**src/rtl/fetch_unit_if.sv**
```systemverilog
// Instruction-memory request/response bus between the fetch unit and imem.
interface fetch_unit_if;
    logic        imem_req;
    logic [15:0] imem_addr;
    logic        imem_gnt;
    logic        imem_rvalid;
    logic [31:0] imem_rdata;

    modport master (
        output imem_req,
        output imem_addr,
        input  imem_gnt,
        input  imem_rvalid,
        input  imem_rdata
    );

    modport slave (
        input  imem_req,
        input  imem_addr,
        output imem_gnt,
        output imem_rvalid,
        output imem_rdata
    );
endinterface

```
**src/rtl/fetch_unit.sv**
```systemverilog
// Instruction fetch stage: one outstanding imem request, IF/ID register,
// one-word skid buffer for responses that land while decode is stalled.
//
//   state | meaning
//   ------+--------------------------------------------------------------
//   ISSUE | request pc_f on the bus, waiting for a grant
//   WAIT  | granted, waiting for read data to move into IF/ID
//   BUF   | data arrived during a stall, parked in buf_q until release
//   DROP  | redirected while a request is in flight; next rvalid is stale
module fetch_unit #(
    parameter logic [15:0] RESET_PC  = 16'h0000,
    parameter logic [31:0] NOP_INSTR = 32'h00000013
) (
    input  logic                clk,
    input  logic                reset,
    input  logic                pc_write_zero,
    input  logic                IF_pipeline_write_zero,
    input  logic                branch_taken,
    input  logic [15:0]         dest_pc,
    fetch_unit_if.master        imem,
    output logic [31:0]         instr_D,
    output logic [15:0]         pc_D,
    output logic                valid_D
);

    typedef enum logic [1:0] {
        S_ISSUE = 2'd0,
        S_WAIT  = 2'd1,
        S_BUF   = 2'd2,
        S_DROP  = 2'd3
    } state_t;

    state_t      state_q;
    state_t      state_d;
    logic [15:0] pc_f;
    logic [31:0] buf_q;
    logic        stall;
    logic        redir;
    logic        transfer;
    logic        capture;
    logic [31:0] xfer_word;
    logic [15:0] dest_aligned;

    assign stall        = pc_write_zero | IF_pipeline_write_zero;
    assign redir        = branch_taken & ~stall;
    assign dest_aligned = dest_pc & 16'hFFFC;

    // Request is only raised in ISSUE; suppressed while reset is held.
    assign imem.imem_req  = (state_q == S_ISSUE) & ~reset;
    assign imem.imem_addr = pc_f;

    // Next-state selection plus transfer/capture strobes for the datapath.
    always_comb begin
        state_d   = state_q;
        transfer  = 1'b0;
        capture   = 1'b0;
        xfer_word = imem.imem_rdata;
        case (state_q)
            S_ISSUE: begin
                if (imem.imem_gnt) begin
                    state_d = redir ? S_DROP : S_WAIT;
                end
            end
            S_WAIT: begin
                if (redir) begin
                    state_d = imem.imem_rvalid ? S_ISSUE : S_DROP;
                end else if (imem.imem_rvalid) begin
                    if (stall) begin
                        capture = 1'b1;
                        state_d = S_BUF;
                    end else begin
                        transfer = 1'b1;
                        state_d  = S_ISSUE;
                    end
                end
            end
            S_BUF: begin
                if (redir) begin
                    state_d = S_ISSUE;
                end else if (!stall) begin
                    transfer  = 1'b1;
                    xfer_word = buf_q;
                    state_d   = S_ISSUE;
                end
            end
            S_DROP: begin
                if (imem.imem_rvalid) begin
                    state_d = S_ISSUE;
                end
            end
            default: state_d = S_ISSUE;
        endcase
    end

    // State register; reset abandons any in-flight request.
    always_ff @(posedge clk) begin
        if (reset) begin
            state_q <= S_ISSUE;
        end else begin
            state_q <= state_d;
        end
    end

    // PC, skid buffer and IF/ID register; redirect outranks transfer.
    always_ff @(posedge clk) begin
        if (reset) begin
            pc_f    <= RESET_PC;
            buf_q   <= '0;
            instr_D <= NOP_INSTR;
            pc_D    <= 16'h0000;
            valid_D <= 1'b0;
        end else begin
            if (capture) begin
                buf_q <= imem.imem_rdata;
            end
            if (redir) begin
                pc_f    <= dest_aligned;
                instr_D <= NOP_INSTR;
                pc_D    <= dest_aligned;
                valid_D <= 1'b0;
            end else if (transfer) begin
                instr_D <= xfer_word;
                pc_D    <= pc_f;
                valid_D <= 1'b1;
                pc_f    <= pc_f + 16'd4;
            end else if (!stall) begin
                instr_D <= NOP_INSTR;
                valid_D <= 1'b0;
            end
        end
    end

endmodule

```
**src/flat_wrapper.sv**
```systemverilog
// flat-port wrapper written by rule: the top's interface ports become plain ports
module fetch_unit_flat 
#(
    parameter logic [15:0] RESET_PC  = 16'h0000,
    parameter logic [31:0] NOP_INSTR = 32'h00000013
)
  (clk, reset, pc_write_zero, IF_pipeline_write_zero, branch_taken, dest_pc, instr_D, pc_D, valid_D, imem_imem_req, imem_imem_addr, imem_imem_gnt, imem_imem_rvalid, imem_imem_rdata);
  fetch_unit_if imem_i ();
  input  logic clk;
  input  logic reset;
  input  logic pc_write_zero;
  input  logic IF_pipeline_write_zero;
  input  logic branch_taken;
  input  logic [15:0] dest_pc;
  output logic [31:0] instr_D;
  output logic [15:0] pc_D;
  output logic valid_D;
  output wire logic [$bits(imem_i.imem_req)-1:0] imem_imem_req;
  output wire logic [$bits(imem_i.imem_addr)-1:0] imem_imem_addr;
  input wire logic [$bits(imem_i.imem_gnt)-1:0] imem_imem_gnt;
  input wire logic [$bits(imem_i.imem_rvalid)-1:0] imem_imem_rvalid;
  input wire logic [$bits(imem_i.imem_rdata)-1:0] imem_imem_rdata;
  assign imem_imem_req = imem_i.imem_req;
  assign imem_imem_addr = imem_i.imem_addr;
  assign imem_i.imem_gnt = imem_imem_gnt;
  assign imem_i.imem_rvalid = imem_imem_rvalid;
  assign imem_i.imem_rdata = imem_imem_rdata;
  fetch_unit #(.RESET_PC(RESET_PC), .NOP_INSTR(NOP_INSTR)) u_core (.clk(clk), .reset(reset), .pc_write_zero(pc_write_zero), .IF_pipeline_write_zero(IF_pipeline_write_zero), .branch_taken(branch_taken), .dest_pc(dest_pc), .imem(imem_i), .instr_D(instr_D), .pc_D(pc_D), .valid_D(valid_D));
endmodule
```
**config.mk**
```make
export PLATFORM = ihp-sg13g2
export DESIGN_NAME = fetch_unit_flat
export DESIGN_NICKNAME = d
export VERILOG_FILES = /design/src/rtl/fetch_unit_if.sv /design/src/rtl/fetch_unit.sv /design/src/flat_wrapper.sv
export SDC_FILE = /design/constraint.sdc
export NUM_CORES = 1
export LEC_CHECK = 0
export BUFFER_PORTS_ARGS = -buffer_cell sg13g2_buf_4
export CAP_MARGIN = 40
export CORE_AREA = 17 17 143 146
export DETAILED_ROUTE_END_ITERATION = 12
export DIE_AREA = 0 0 160 163
export PLACE_DENSITY = 0.92
export SKIP_LAST_GASP = 1
export SLEW_MARGIN = 15
export SYNTH_ARGS = -nofsm -noshare
export SYNTH_HDL_FRONTEND = slang
export SYNTH_SLANG_ARGS = --single-unit
```
**constraint.sdc**
```tcl
create_clock -name clk -period 1.5 [get_ports clk]
set_input_delay 0.225 -clock clk [delete_from_list [all_inputs] [get_ports clk]]
set_output_delay 0.225 -clock clk [all_outputs]
set_load 0.02 [all_outputs]
```
Word level (Yosys, flattened, before mapping)
Index checks and enable logic that the tools add are counted.
{ "totals": {"register_bits": 99, "input_bits": 55, "out_inout_bits": 66} }
{ "op_classes": {"n_addsub": 1, "eq_ne": 8, "muxes": 29, "bitwise": 5, "n_reduce_logical": 4} }
{ "ops": {"columns": ["op", "count"], "rows": [
  ["32-bit 2-to-1 mux", 4],
  ["16-bit 2-to-1 mux", 4],
  ["2-bit 2-to-1 mux", 9],
  ["16-bit by 3-bit adder with 16-bit output (second input constant)", 1],
  ["1-bit 2-to-1 mux", 10],
  ["2-bit case mux with 4 select lines", 1],
  ["2-bit inequality test (second input constant)", 3],
  ["2-bit == test (second input constant)", 2],
  ["4-bit AND reduction", 1],
  ["3-bit by 2-bit inequality test with 1-bit output (second input constant)", 1],
  ["3-bit inequality test (second input constant)", 1],
  ["1-bit bitwise AND", 2],
  ["2-bit by 1-bit == test with 1-bit output (second input constant)", 1],
  ["2-bit zero test", 1],
  ["1-bit inverter", 2],
  ["1-bit case mux with 2 select lines", 1],
  ["2-bit nonzero test", 1],
  ["2-bit OR reduction", 1],
  ["1-bit bitwise OR", 1]
]} }

Logic depth before layout (Yosys ltp)
Gate-level depths: netlist of the first run.
{ "logic_depth": {"word_depth": 7, "mapped_depth": 8, "mapped_depth_nobuf": 5} }

Worst setup path before layout of the first run
OpenSTA, ideal clock, no wires.
{ "synth_path": {"kind": "flip-flop to flip-flop", "startpoint": "register u_core.pc_f[3], in the netlist u_core.imem.imem_addr[3]", "endpoint": "register u_core.pc_f[15], in the netlist u_core.imem.imem_addr[15]", "setup_ns": 0.129, "arrival_ns": 1.011, "required_ns": 1.371, "path_slack_ns": 0.360, "path_stages_with_launch": 7, "n_path_buf": 1, "period_less_slack_ns": 1.140, "path_cell_list": "dfrbpq_1 -> and3_1 -> nand4_1 -> buf_2 -> nor4_1 -> xnor2_1 -> a21oi_1"} }
{ "synth_between": {"elab_chain_cells": 3} }
{ "synth_rtl": {"columns": ["item", "line", "source"], "rows": [
  ["from (decl)", "fetch_unit.sv:35", "logic [15:0] pc_f;"],
  ["from (signal assigned)", "fetch_unit.sv:117", "pc_f <= dest_aligned;"],
  ["from (signal assigned)", "fetch_unit.sv:125", "pc_f <= pc_f + 16'd4;"],
  ["16-bit by 3-bit adder with 16-bit output", "fetch_unit.sv:125", null],
  ["16-bit 2-to-1 mux", "fetch_unit.sv:121", "end else if (transfer) begin"],
  ["16-bit 2-to-1 mux", "fetch_unit.sv:116", "if (redir) begin"]
]} }
No other way between the ends. The select of a mux whose other input is x is not followed.
A chain may end at the register's enable or synchronous reset.

Final worst setup path of the first run
{ "layout_path": {"startpoint": "register u_core.state_q[1]", "endpoint": "register u_core.pc_f[3], in the netlist u_core.imem.imem_addr[3]"} }
{ "layout_between": {"elab_chain_cells": 3} }
{ "layout_rtl": {"columns": ["item", "line", "source"], "rows": [
  ["from (decl)", "fetch_unit.sv:33", "state_t state_q;"],
  ["from (signal assigned)", "fetch_unit.sv:100", "state_q <= state_d;"],
  ["2-bit == test / 2-bit by 1-bit == test with 1-bit output (equally long branches)", "fetch_unit.sv:58", "case (state_q)"],
  ["1-bit case mux with 2 select lines (*)", "fetch_unit.sv:58", null],
  ["2-bit nonzero test (no source line) (*)", null, null]
]} }
Every way passes the cells marked *; elsewhere a longest branch is shown, timed or not.

==> flow_summary.yaml, run 1 <==
run_status:
  status: "complete, but fails checks"
  violations: "fanout limit"
cts:
  cts_root_buf: "buf_4"
  cts_tree: "done"
  clkTransAtPathRegs_ns: 0.04
  cts-hold-fix-buffers: 0
  clkSinkCount: 95
  clockBufferDepth: 2
  htreeDepth: 4
  cts_setup_buffers: 0
  ctsResizeCount: 0
  clock_latency_ns: 0.33
  cts_inserted_buffers: 17
route:
  drc: 0
  metal3_length_um: 6821
  ant_nets: 0
  drt_wl_total_um: 17610
  drt-vias-per-instance: 5.538
  route.metal4.wl_um: 505
  vias: 3960
  drtIter0Drc: 186
  wl_metal2_um: 10290
  wl_per_cell_um: 24.63
  dr.pass1.iters: 4
floorplan:
  taps: 0
  rows: 33
  dieArea_mm2: 0.02608
  start_util: 0.5318
  die_x_um: 160
  pin_count: 121
  core_area_mm2: 0.01563
  die_h_um: 163
timing:
  period_needed_ns: 1.345
  post-route-period-util: 0.8966
  maxSlewViolCount: 0
  rsz0062_at_grt: "false"
  worst_pin_slew_ns: 0.3326
  hold_viol_final: 0
  skew_ns: 0.005298
  max_freq_ghz: 0.7435
  drv_fanout: 1
  tns_ns: 0
  maxSlewHeadroom: 0.8673
  setup_viol_count_final: 0
setup_path:
  r2r_start: "u_core.state_q[1]"
  path_class: "flip-flop to flip-flop"
  worst_path_largest_cell_delay_ns: 0.25
  critPathMostFrequentCell: "buf_1"
  crit_chain: "nand3b_1, a21oi_2, buf_1, buf_1, nand2_1, xor2_1, a21oi_1"
  cp_num_buf_inv: 2
  worstPathRequired_ns: 1.70
  cp-end-kind: "flip-flop"
  cp_max_fo: 8
  slowest_stage: "dfrbpq_1"
  crit_family: "buffers and inverters"
  startpoint_type: "flip-flop"
  cp-startpoint: "u_core.state_q[1]"
  worstPathArrival_ns: 1.54
synth:
  yosys_most_used_dff: "dfrbpq_1"
  ys_top_cells_by_area: "dfrbpq_1 (56%), mux2_1 (7.0%), a21oi_1 (6.8%)"
  yosys_warnings: 1
  ys_ff_latch: 95
  syn_area_mm2: 0.008310
  ys_types: 33
  synth_common_cells: "dfrbpq_1 (95), nand2_1 (75), a21oi_1 (62)"
  yosysTopAreaCell: "dfrbpq_1"
  synth.most_common_cell: "dfrbpq_1"
  syn_inst: 474
  synth_top_area_frac: 0.5601
  synth_seq_area_share: 0.5601
  avgSynthCellArea_um2: 17.53
flow_run:
  drv_cap: 0
grt:
  grt_usage: 0.09436
  gr-total-overflow: 0
  grt_antenna_before_repair: 0
  grt_first_pass_wirelength_um: 28020
  grt_pass1_vias: 4088
  grt_max_degree: 17
place:
  port_buffers: 114
  dp.cells: 697
  gp_congestion: 0.5236
  placed_area_mm2: 0.01074
  hpwl_um: 14280
final_layout:
  stdcell_area_mm2: 0.01113
  instances_no_fill: 715
  fillCellCount: 723
  utilization: 0.7124
  num_antenna_cells: 0
  syn_to_final_growth_pct: 33.97
  final_nets: 771
  drive_gt1_frac: 0.2000
pwr:
  finalPower_mw: 5.484
  ir_drop_uv: 6123
  leakage_nw: 356.5
  powerDensity_mw_per_mm2: 492.6
min_path:
  hold_class: "input pin to flip-flop"
  min_from: "imem_imem_rdata[22]"
[where the power goes]
group | internal, mW | switching, mW | total [mW]
sequential | 3.53 | 0.0456 | 3.57
clock | 0.806 | 0.604 | 1.41
combinational | 0.239 | 0.263 | 0.502
[layer usage]
layer,GRT usage,vias up,share of wire
Metal5,0,-,0
Metal4,0.0005313,0,0.029
Metal3,0.1289,80,0.39
Metal2,0.2663,1793,0.58
Metal1,-,2087,-
[worst register-to-register path, stage by stage (launching register included)]
cell      delay [ns]
dfrbpq_1        0.25
nand3b_1        0.18
a21oi_2         0.10
buf_1           0.15
buf_1           0.19
nand2_1         0.13
xor2_1          0.12
a21oi_1         0.10
[per-stage QoR]
stage | worst slack, ns | hold WS (ns)
6_report | 0.1551 | 0.06271
3_5_place_dp | 0.1331 | 0.2911
3_3_place_gp | 0.1720 | 0.2866
2_1_floorplan | 0.3603 | 0.2773
5_1_grt | 0.05519 | 0.03710
4_1_cts | 0.1618 | 0.05060
[flip-flops by register name, indices dropped and copies added (netlist names)]
signal,count
u_core.buf_q,32
u_core.valid_D,1
u_core.instr_D,32
u_core.imem.imem_addr,14
u_core.pc_D,14
u_core.state_q,2
[final timing paths]
check / to / slack (ns) / cells past startpoint
setup reg to reg: u_core.imem.imem_addr[3] / 0.16 / 7
hold reg to reg: u_core.buf_q[12] / 0.30 / 2
hold / removal: u_core.buf_q[22] / 0.06 / 3
setup / recovery: u_core.imem.imem_addr[3] / 0.16 / 7
[kinds of logic (layout without fill, tap and decap cells)]
family | count (synthesis) | count (layout) | share of synthesized area
AO/OA/AOI/OAI | 126 | 126 | 0.1459
XOR/XNOR | 12 | 12 | 0.02096
buffers and inverters | 49 | 193 | 0.04913
flip-flops | 95 | 95 | 0.5601
multiplexers | 32 | 32 | 0.06988
other | 2 | 99 | 0.001747
AND/OR/NAND/NOR | 158 | 158 | 0.1522
[layout by cell type (no fill, tap or decap), drive strengths merged, types with 8 or more instances in the layout]
master | Yosys | final
a21oi | 63 | 63
a22oi | 31 | 31
buf | 42 | 185
dfrbpq | 95 | 95
inv | 7 | 8
mux2 | 32 | 32
nand2 | 75 | 75
nand2b | 13 | 13
nor2 | 42 | 42
o21ai | 30 | 30
tiehi | 1 | 95
xnor2 | 9 | 9
[layout make-up]
class	count	area, um2	area share
clock buffer	17	391.9	0.03520
clock inverter	1	5.443	0.0004889
inverter	7	38.10	0.003422
multi-input combinational	328	3233	0.2904
sequential	95	4654	0.4180
tie	99	718.5	0.06454
timing repair buffer	168	2092	0.1879
Note: power is estimated with default switching activity, not from simulation.
==> run 2: changes to the inputs <==
- CELL_PAD_IN_SITES_DETAIL_PLACEMENT: unset -> 0
- CELL_PAD_IN_SITES_GLOBAL_PLACEMENT: unset -> 1
- CORE_AREA: 17 17 143 146 -> 17 17 158 161
- DIE_AREA: 0 0 160 163 -> 0 0 175 178
==> flow_summary.yaml, run 2 (synthesis gave the netlist of run 1 again) <==
timing:
  rsz0062_at_grt: "false"
  hold_viol_final: 0
  period_needed_ns: 1.268
  skew_ns: 0.002110
  max_freq_ghz: 0.7885
  setup_viol_count_final: 0
  fin_ws_ns: 0.2318
  post-route-period-util: 0.8455
  worst_pin_slew_ns: 0.3092
  drv_fanout: 1
  tns_ns: 0
  maxSlewHeadroom: 0.8767
  maxSlewViolCount: 0
  timing.hold.ws_ns: 0.09295
cts:
  clockBufferDepth: 2
  cts_inserted_buffers: 17
  htreeDepth: 4
  cts_setup_buffers: 0
  cts_tree: "done"
  clock_latency_ns: 0.29
  cts-hold-fix-buffers: 0
  clkTransAtPathRegs_ns: 0.03
  ctsResizeCount: 0
  cts_root_buf: "buf_8"
  clkSinkCount: 95
final_layout:
  syn_to_final_growth_pct: 37.93
  num_antenna_cells: 0
  drive_gt1_frac: 0.2037
  final_nets: 768
  reg.largest.list: "u_core.buf_q: 32 flops, u_core.instr_D: 32 flops"
  layout_common_cells: "buf_4 (115), dfrbpq_1 (95), tiehi (95), nand2_1 (75), a21oi_1 (62)"
  instances_no_fill: 712
  final_common_cell: "buf_4"
  fillCellCount: 1045
place:
  gp_congestion: 0.5235
  dp.cells: 694
  hpwl_um: 13980
  port_buffers: 114
  place_ws_ns: 0.08156
setup_path:
  worst_path_largest_cell_delay_ns: 0.24
  cp-end-kind: "flip-flop"
  crit_chain: "nand3b_1, and2_1, buf_1, nor4_1, xnor2_1, a21oi_1"
  cp_num_buf_inv: 1
  cp_max_fo: 8
  crit_family: "simple AND/OR/NAND/NOR gates"
  worstPathRequired_ns: 1.67
  path_class: "flip-flop to flip-flop"
  r2r_slack_ns: 0.23
  slowest_stage: "dfrbpq_1"
  startpoint_type: "flip-flop"
  worstPathArrival_ns: 1.43
floorplan:
  die_x_um: 175
  rows: 37
  core_area_mm2: 0.01967
  taps: 0
  dieArea_mm2: 0.03115
  start_util: 0.4225
  pin_count: 121
  die_h_um: 178
min_path:
  hold_class: "input pin to flip-flop"
pwr:
  ir_drop_uv: 16770
  powerDensity_mw_per_mm2: 560.1
  leakage_nw: 591.0
grt:
  grt_usage: 0.07806
  gr-total-overflow: 0
  grt_pass1_vias: 4048
  grt_max_degree: 17
  grt_antenna_before_repair: 0
  grt_first_pass_wirelength_um: 27450
route:
  drt-vias-per-instance: 5.419
  ant_nets: 0
  wl_per_cell_um: 24.63
  drtIter0Drc: 167
  dr.pass1.iters: 4
  vias: 3858
  drc: 0
  drt_wl_total_um: 17540
flow_run:
  drv_cap: 0
run_status:
  violations: "fanout limit"
  status: "complete, but fails checks"
[run 2: power breakdown]
group	internal [mW]	switching (mW)
combinational	0.237	0.261
clock	1.60	0.745
sequential	3.53	0.0464
total	5.37	1.05
[run 2: path summary, 6_finish.rpt]
check	startpoint	endpoint	depth (start not counted)
worst max-delay path	u_core.state_q[1]	u_core.imem.imem_addr[15]	6
worst min-delay path	reset	u_core.state_q[0]	2
worst max register to register	u_core.state_q[1]	u_core.imem.imem_addr[15]	6
worst min register to register	u_core.buf_q[12]	u_core.buf_q[12]	2
[run 2: layout make-up]
type | instances | area (um2) | share of cell area
clock inverter | 1 | 5.443 | 0.0004749
inverter | 7 | 38.10 | 0.003324
multi-input combinational | 328 | 3233 | 0.2821
sequential | 95 | 4654 | 0.4060
tie | 99 | 718.5 | 0.06269
timing repair buffer | 165 | 2063 | 0.1800
clock buffer | 17 | 749.3 | 0.06538
[run 2: metal layers]
| layer | GRT usage | vias to the layer above | routed length, um |
|---|---|---|---|
| Metal2 | 0.2043 | 1713 | 9869 |
| Metal3 | 0.1188 | 65 | 7441 |
| Metal5 | 0 | - | 2 |
| Metal4 | 0 | 2 | 225 |
| Metal1 | - | 2078 | - |
[run 2: through the flow]
| step | utilization | instance area, um2 | power [mW] |
|---|---|---|---|
| final | 0.5827 | 11460 | 6.419 |
| after global routing | 0.5827 | 11460 | 6.616 |
| after CTS | 0.5827 | 11460 | 6.460 |
| after detailed placement | 0.5443 | 10710 | 4.101 |
| after global placement | 0.5443 | 10710 | 4.088 |
| after floorplan | - | 9014 | 3.872 |
==> run 3: changes to the inputs <==
- clock period: 1.5 -> 1.26 ns (I/O delays scaled with it)
==> flow_summary.yaml, run 3 (synthesis gave the netlist of run 1 again) <==
cts:
  cts_root_buf: "buf_8"
  htreeDepth: 4
  cts_setup_buffers: 0
  cts-hold-fix-buffers: 0
  clkTransAtPathRegs_ns: 0.03
  clock_latency_ns: 0.30
  clockBufferDepth: 2
  cts_inserted_buffers: 17
  clkSinkCount: 95
  cts_tree: "done"
  ctsResizeCount: 0
route:
  vias: 3830
  wl_per_cell_um: 24.30
  drc: 0
  drtIter0Drc: 135
  dr.pass1.iters: 4
  drt_wl_total_um: 17550
  drt-vias-per-instance: 5.305
  ant_nets: 0
timing:
  setup_viol_count_final: 0
  rsz0062_at_grt: "false"
  period_needed_ns: 1.171
  tns_ns: 0
  worst_pin_slew_ns: 0.2180
  max_freq_ghz: 0.8541
  maxSlewHeadroom: 0.9130
  maxSlewViolCount: 0
  drv_fanout: 1
  post-route-period-util: 0.9293
  fin_ws_ns: 0.08914
  skew_ns: 0.004883
  hold_viol_final: 0
setup_path:
  worstPathArrival_ns: 1.33
  cp_max_fo: 8
  r2r_slack_ns: 0.09
  r2r_start: "u_core.state_q[1]"
  worstPathRequired_ns: 1.42
  startpoint_type: "flip-flop"
  cp-startpoint: "u_core.state_q[1]"
  cp-end-kind: "flip-flop"
  path_class: "flip-flop to flip-flop"
place:
  place_ws_ns: -0.03626
  dp.cells: 703
  port_buffers: 114
  gp_congestion: 0.5283
  hpwl_um: 14020
pwr:
  power_frac_seq: 0.555
  swShare: 0.1635
  powerDensity_mw_per_mm2: 656.9
  leakage_nw: 577.8
  ir_drop_uv: 20790
  p_comb_frac: 0.081
  power.switching_mw: 1.252
  finalPower_mw: 7.660
  p_int_mw: 6.407
  clkPwrFrac: 0.364
final_layout:
  syn_to_final_growth_pct: 40.33
  final_nets: 778
  instances_no_fill: 722
  drive_gt1_frac: 0.2244
  layout_common_cells: "buf_4 (122), dfrbpq_1 (95), tiehi (95), nand2_1 (75), a21oi_1 (62)"
  reg.largest.list: "u_core.buf_q: 32 flops, u_core.instr_D: 32 flops"
  utilization: 0.5928
  num_antenna_cells: 0
  final_common_cell: "buf_4"
grt:
  metal4_usage: 0
  grt_antenna_before_repair: 0
  grt_first_pass_wirelength_um: 27380
  grt_pass1_vias: 4116
  grt_max_degree: 17
  busiest_layer: "Metal2"
  gr-usage-metal3: 0.1174
  gr-total-overflow: 0
  use_metal2: 0.2066
  grt_usage: 0.07818
floorplan:
  die_x_um: 175
  core_area_mm2: 0.01967
  taps: 0
  dieArea_mm2: 0.03115
  rows: 37
  pin_count: 121
  start_util: 0.4225
  die_h_um: 178
run_status:
  status: "complete, but fails checks"
  violations: "fanout limit"
min_path:
  hold_class: "input pin to flip-flop"
  min_from: "reset"
flow_run:
  drv_cap: 0
-- run 3: power by group through the flow --
stage | Combinational, mW | Clock, mW | Sequential [mW]
2_1_floorplan | 0.295 | 0 | 4.31
3_3_place_gp | 0.603 | 0 | 4.28
3_5_place_dp | 0.615 | 0 | 4.29
4_1_cts | 0.618 | 2.85 | 4.25
6_report | 0.622 | 2.79 | 4.25
5_1_grt | 0.685 | 2.96 | 4.26
-- run 3: worst paths after layout --
kind | to | cells past startpoint
min | u_core.state_q[0] | 2
min reg2reg | u_core.buf_q[12] | 2
max | u_core.instr_D[23] | 6
max reg2reg | u_core.instr_D[23] | 6
-- run 3: per-stage QoR --
stage / area, um2 / hold WS [ns]
after floorplan: 9014 / 0.2773
after global placement: 10880 / 0.2856
after detailed placement: 10880 / 0.2904
after CTS: 11640 / 0.03801
after global routing: 11660 / 0.03760
final: 11660 / 0.05268
-- run 3: critical path, stage by stage, from the launching register on --
cell and delay [ns]:
dfrbpq_1 0.18, nand3b_1 0.15, a21oi_2 0.11, nor2b_2 0.25, buf_4 0.19, a22oi_1 0.08, nor2_1 0.09
-- run 3: routing by layer --
metal	wire (um)	up-vias	share of wire
Metal1	-	2105	-
Metal2	9859	1676	0.56
Metal3	7434	49	0.42
Metal4	251	0	0.014
Metal5	0	-	0
-- run 3: final cells by class --
class                   count  area, um2
clock buffers              17      749.3
clock inverters             1      5.443
fillers                  1052       8009
inverters                   7      38.10
multi-input cells         328       3233
flip-flops and latches     95       4654
tie cells                  99      718.5
repair buffers            175       2263
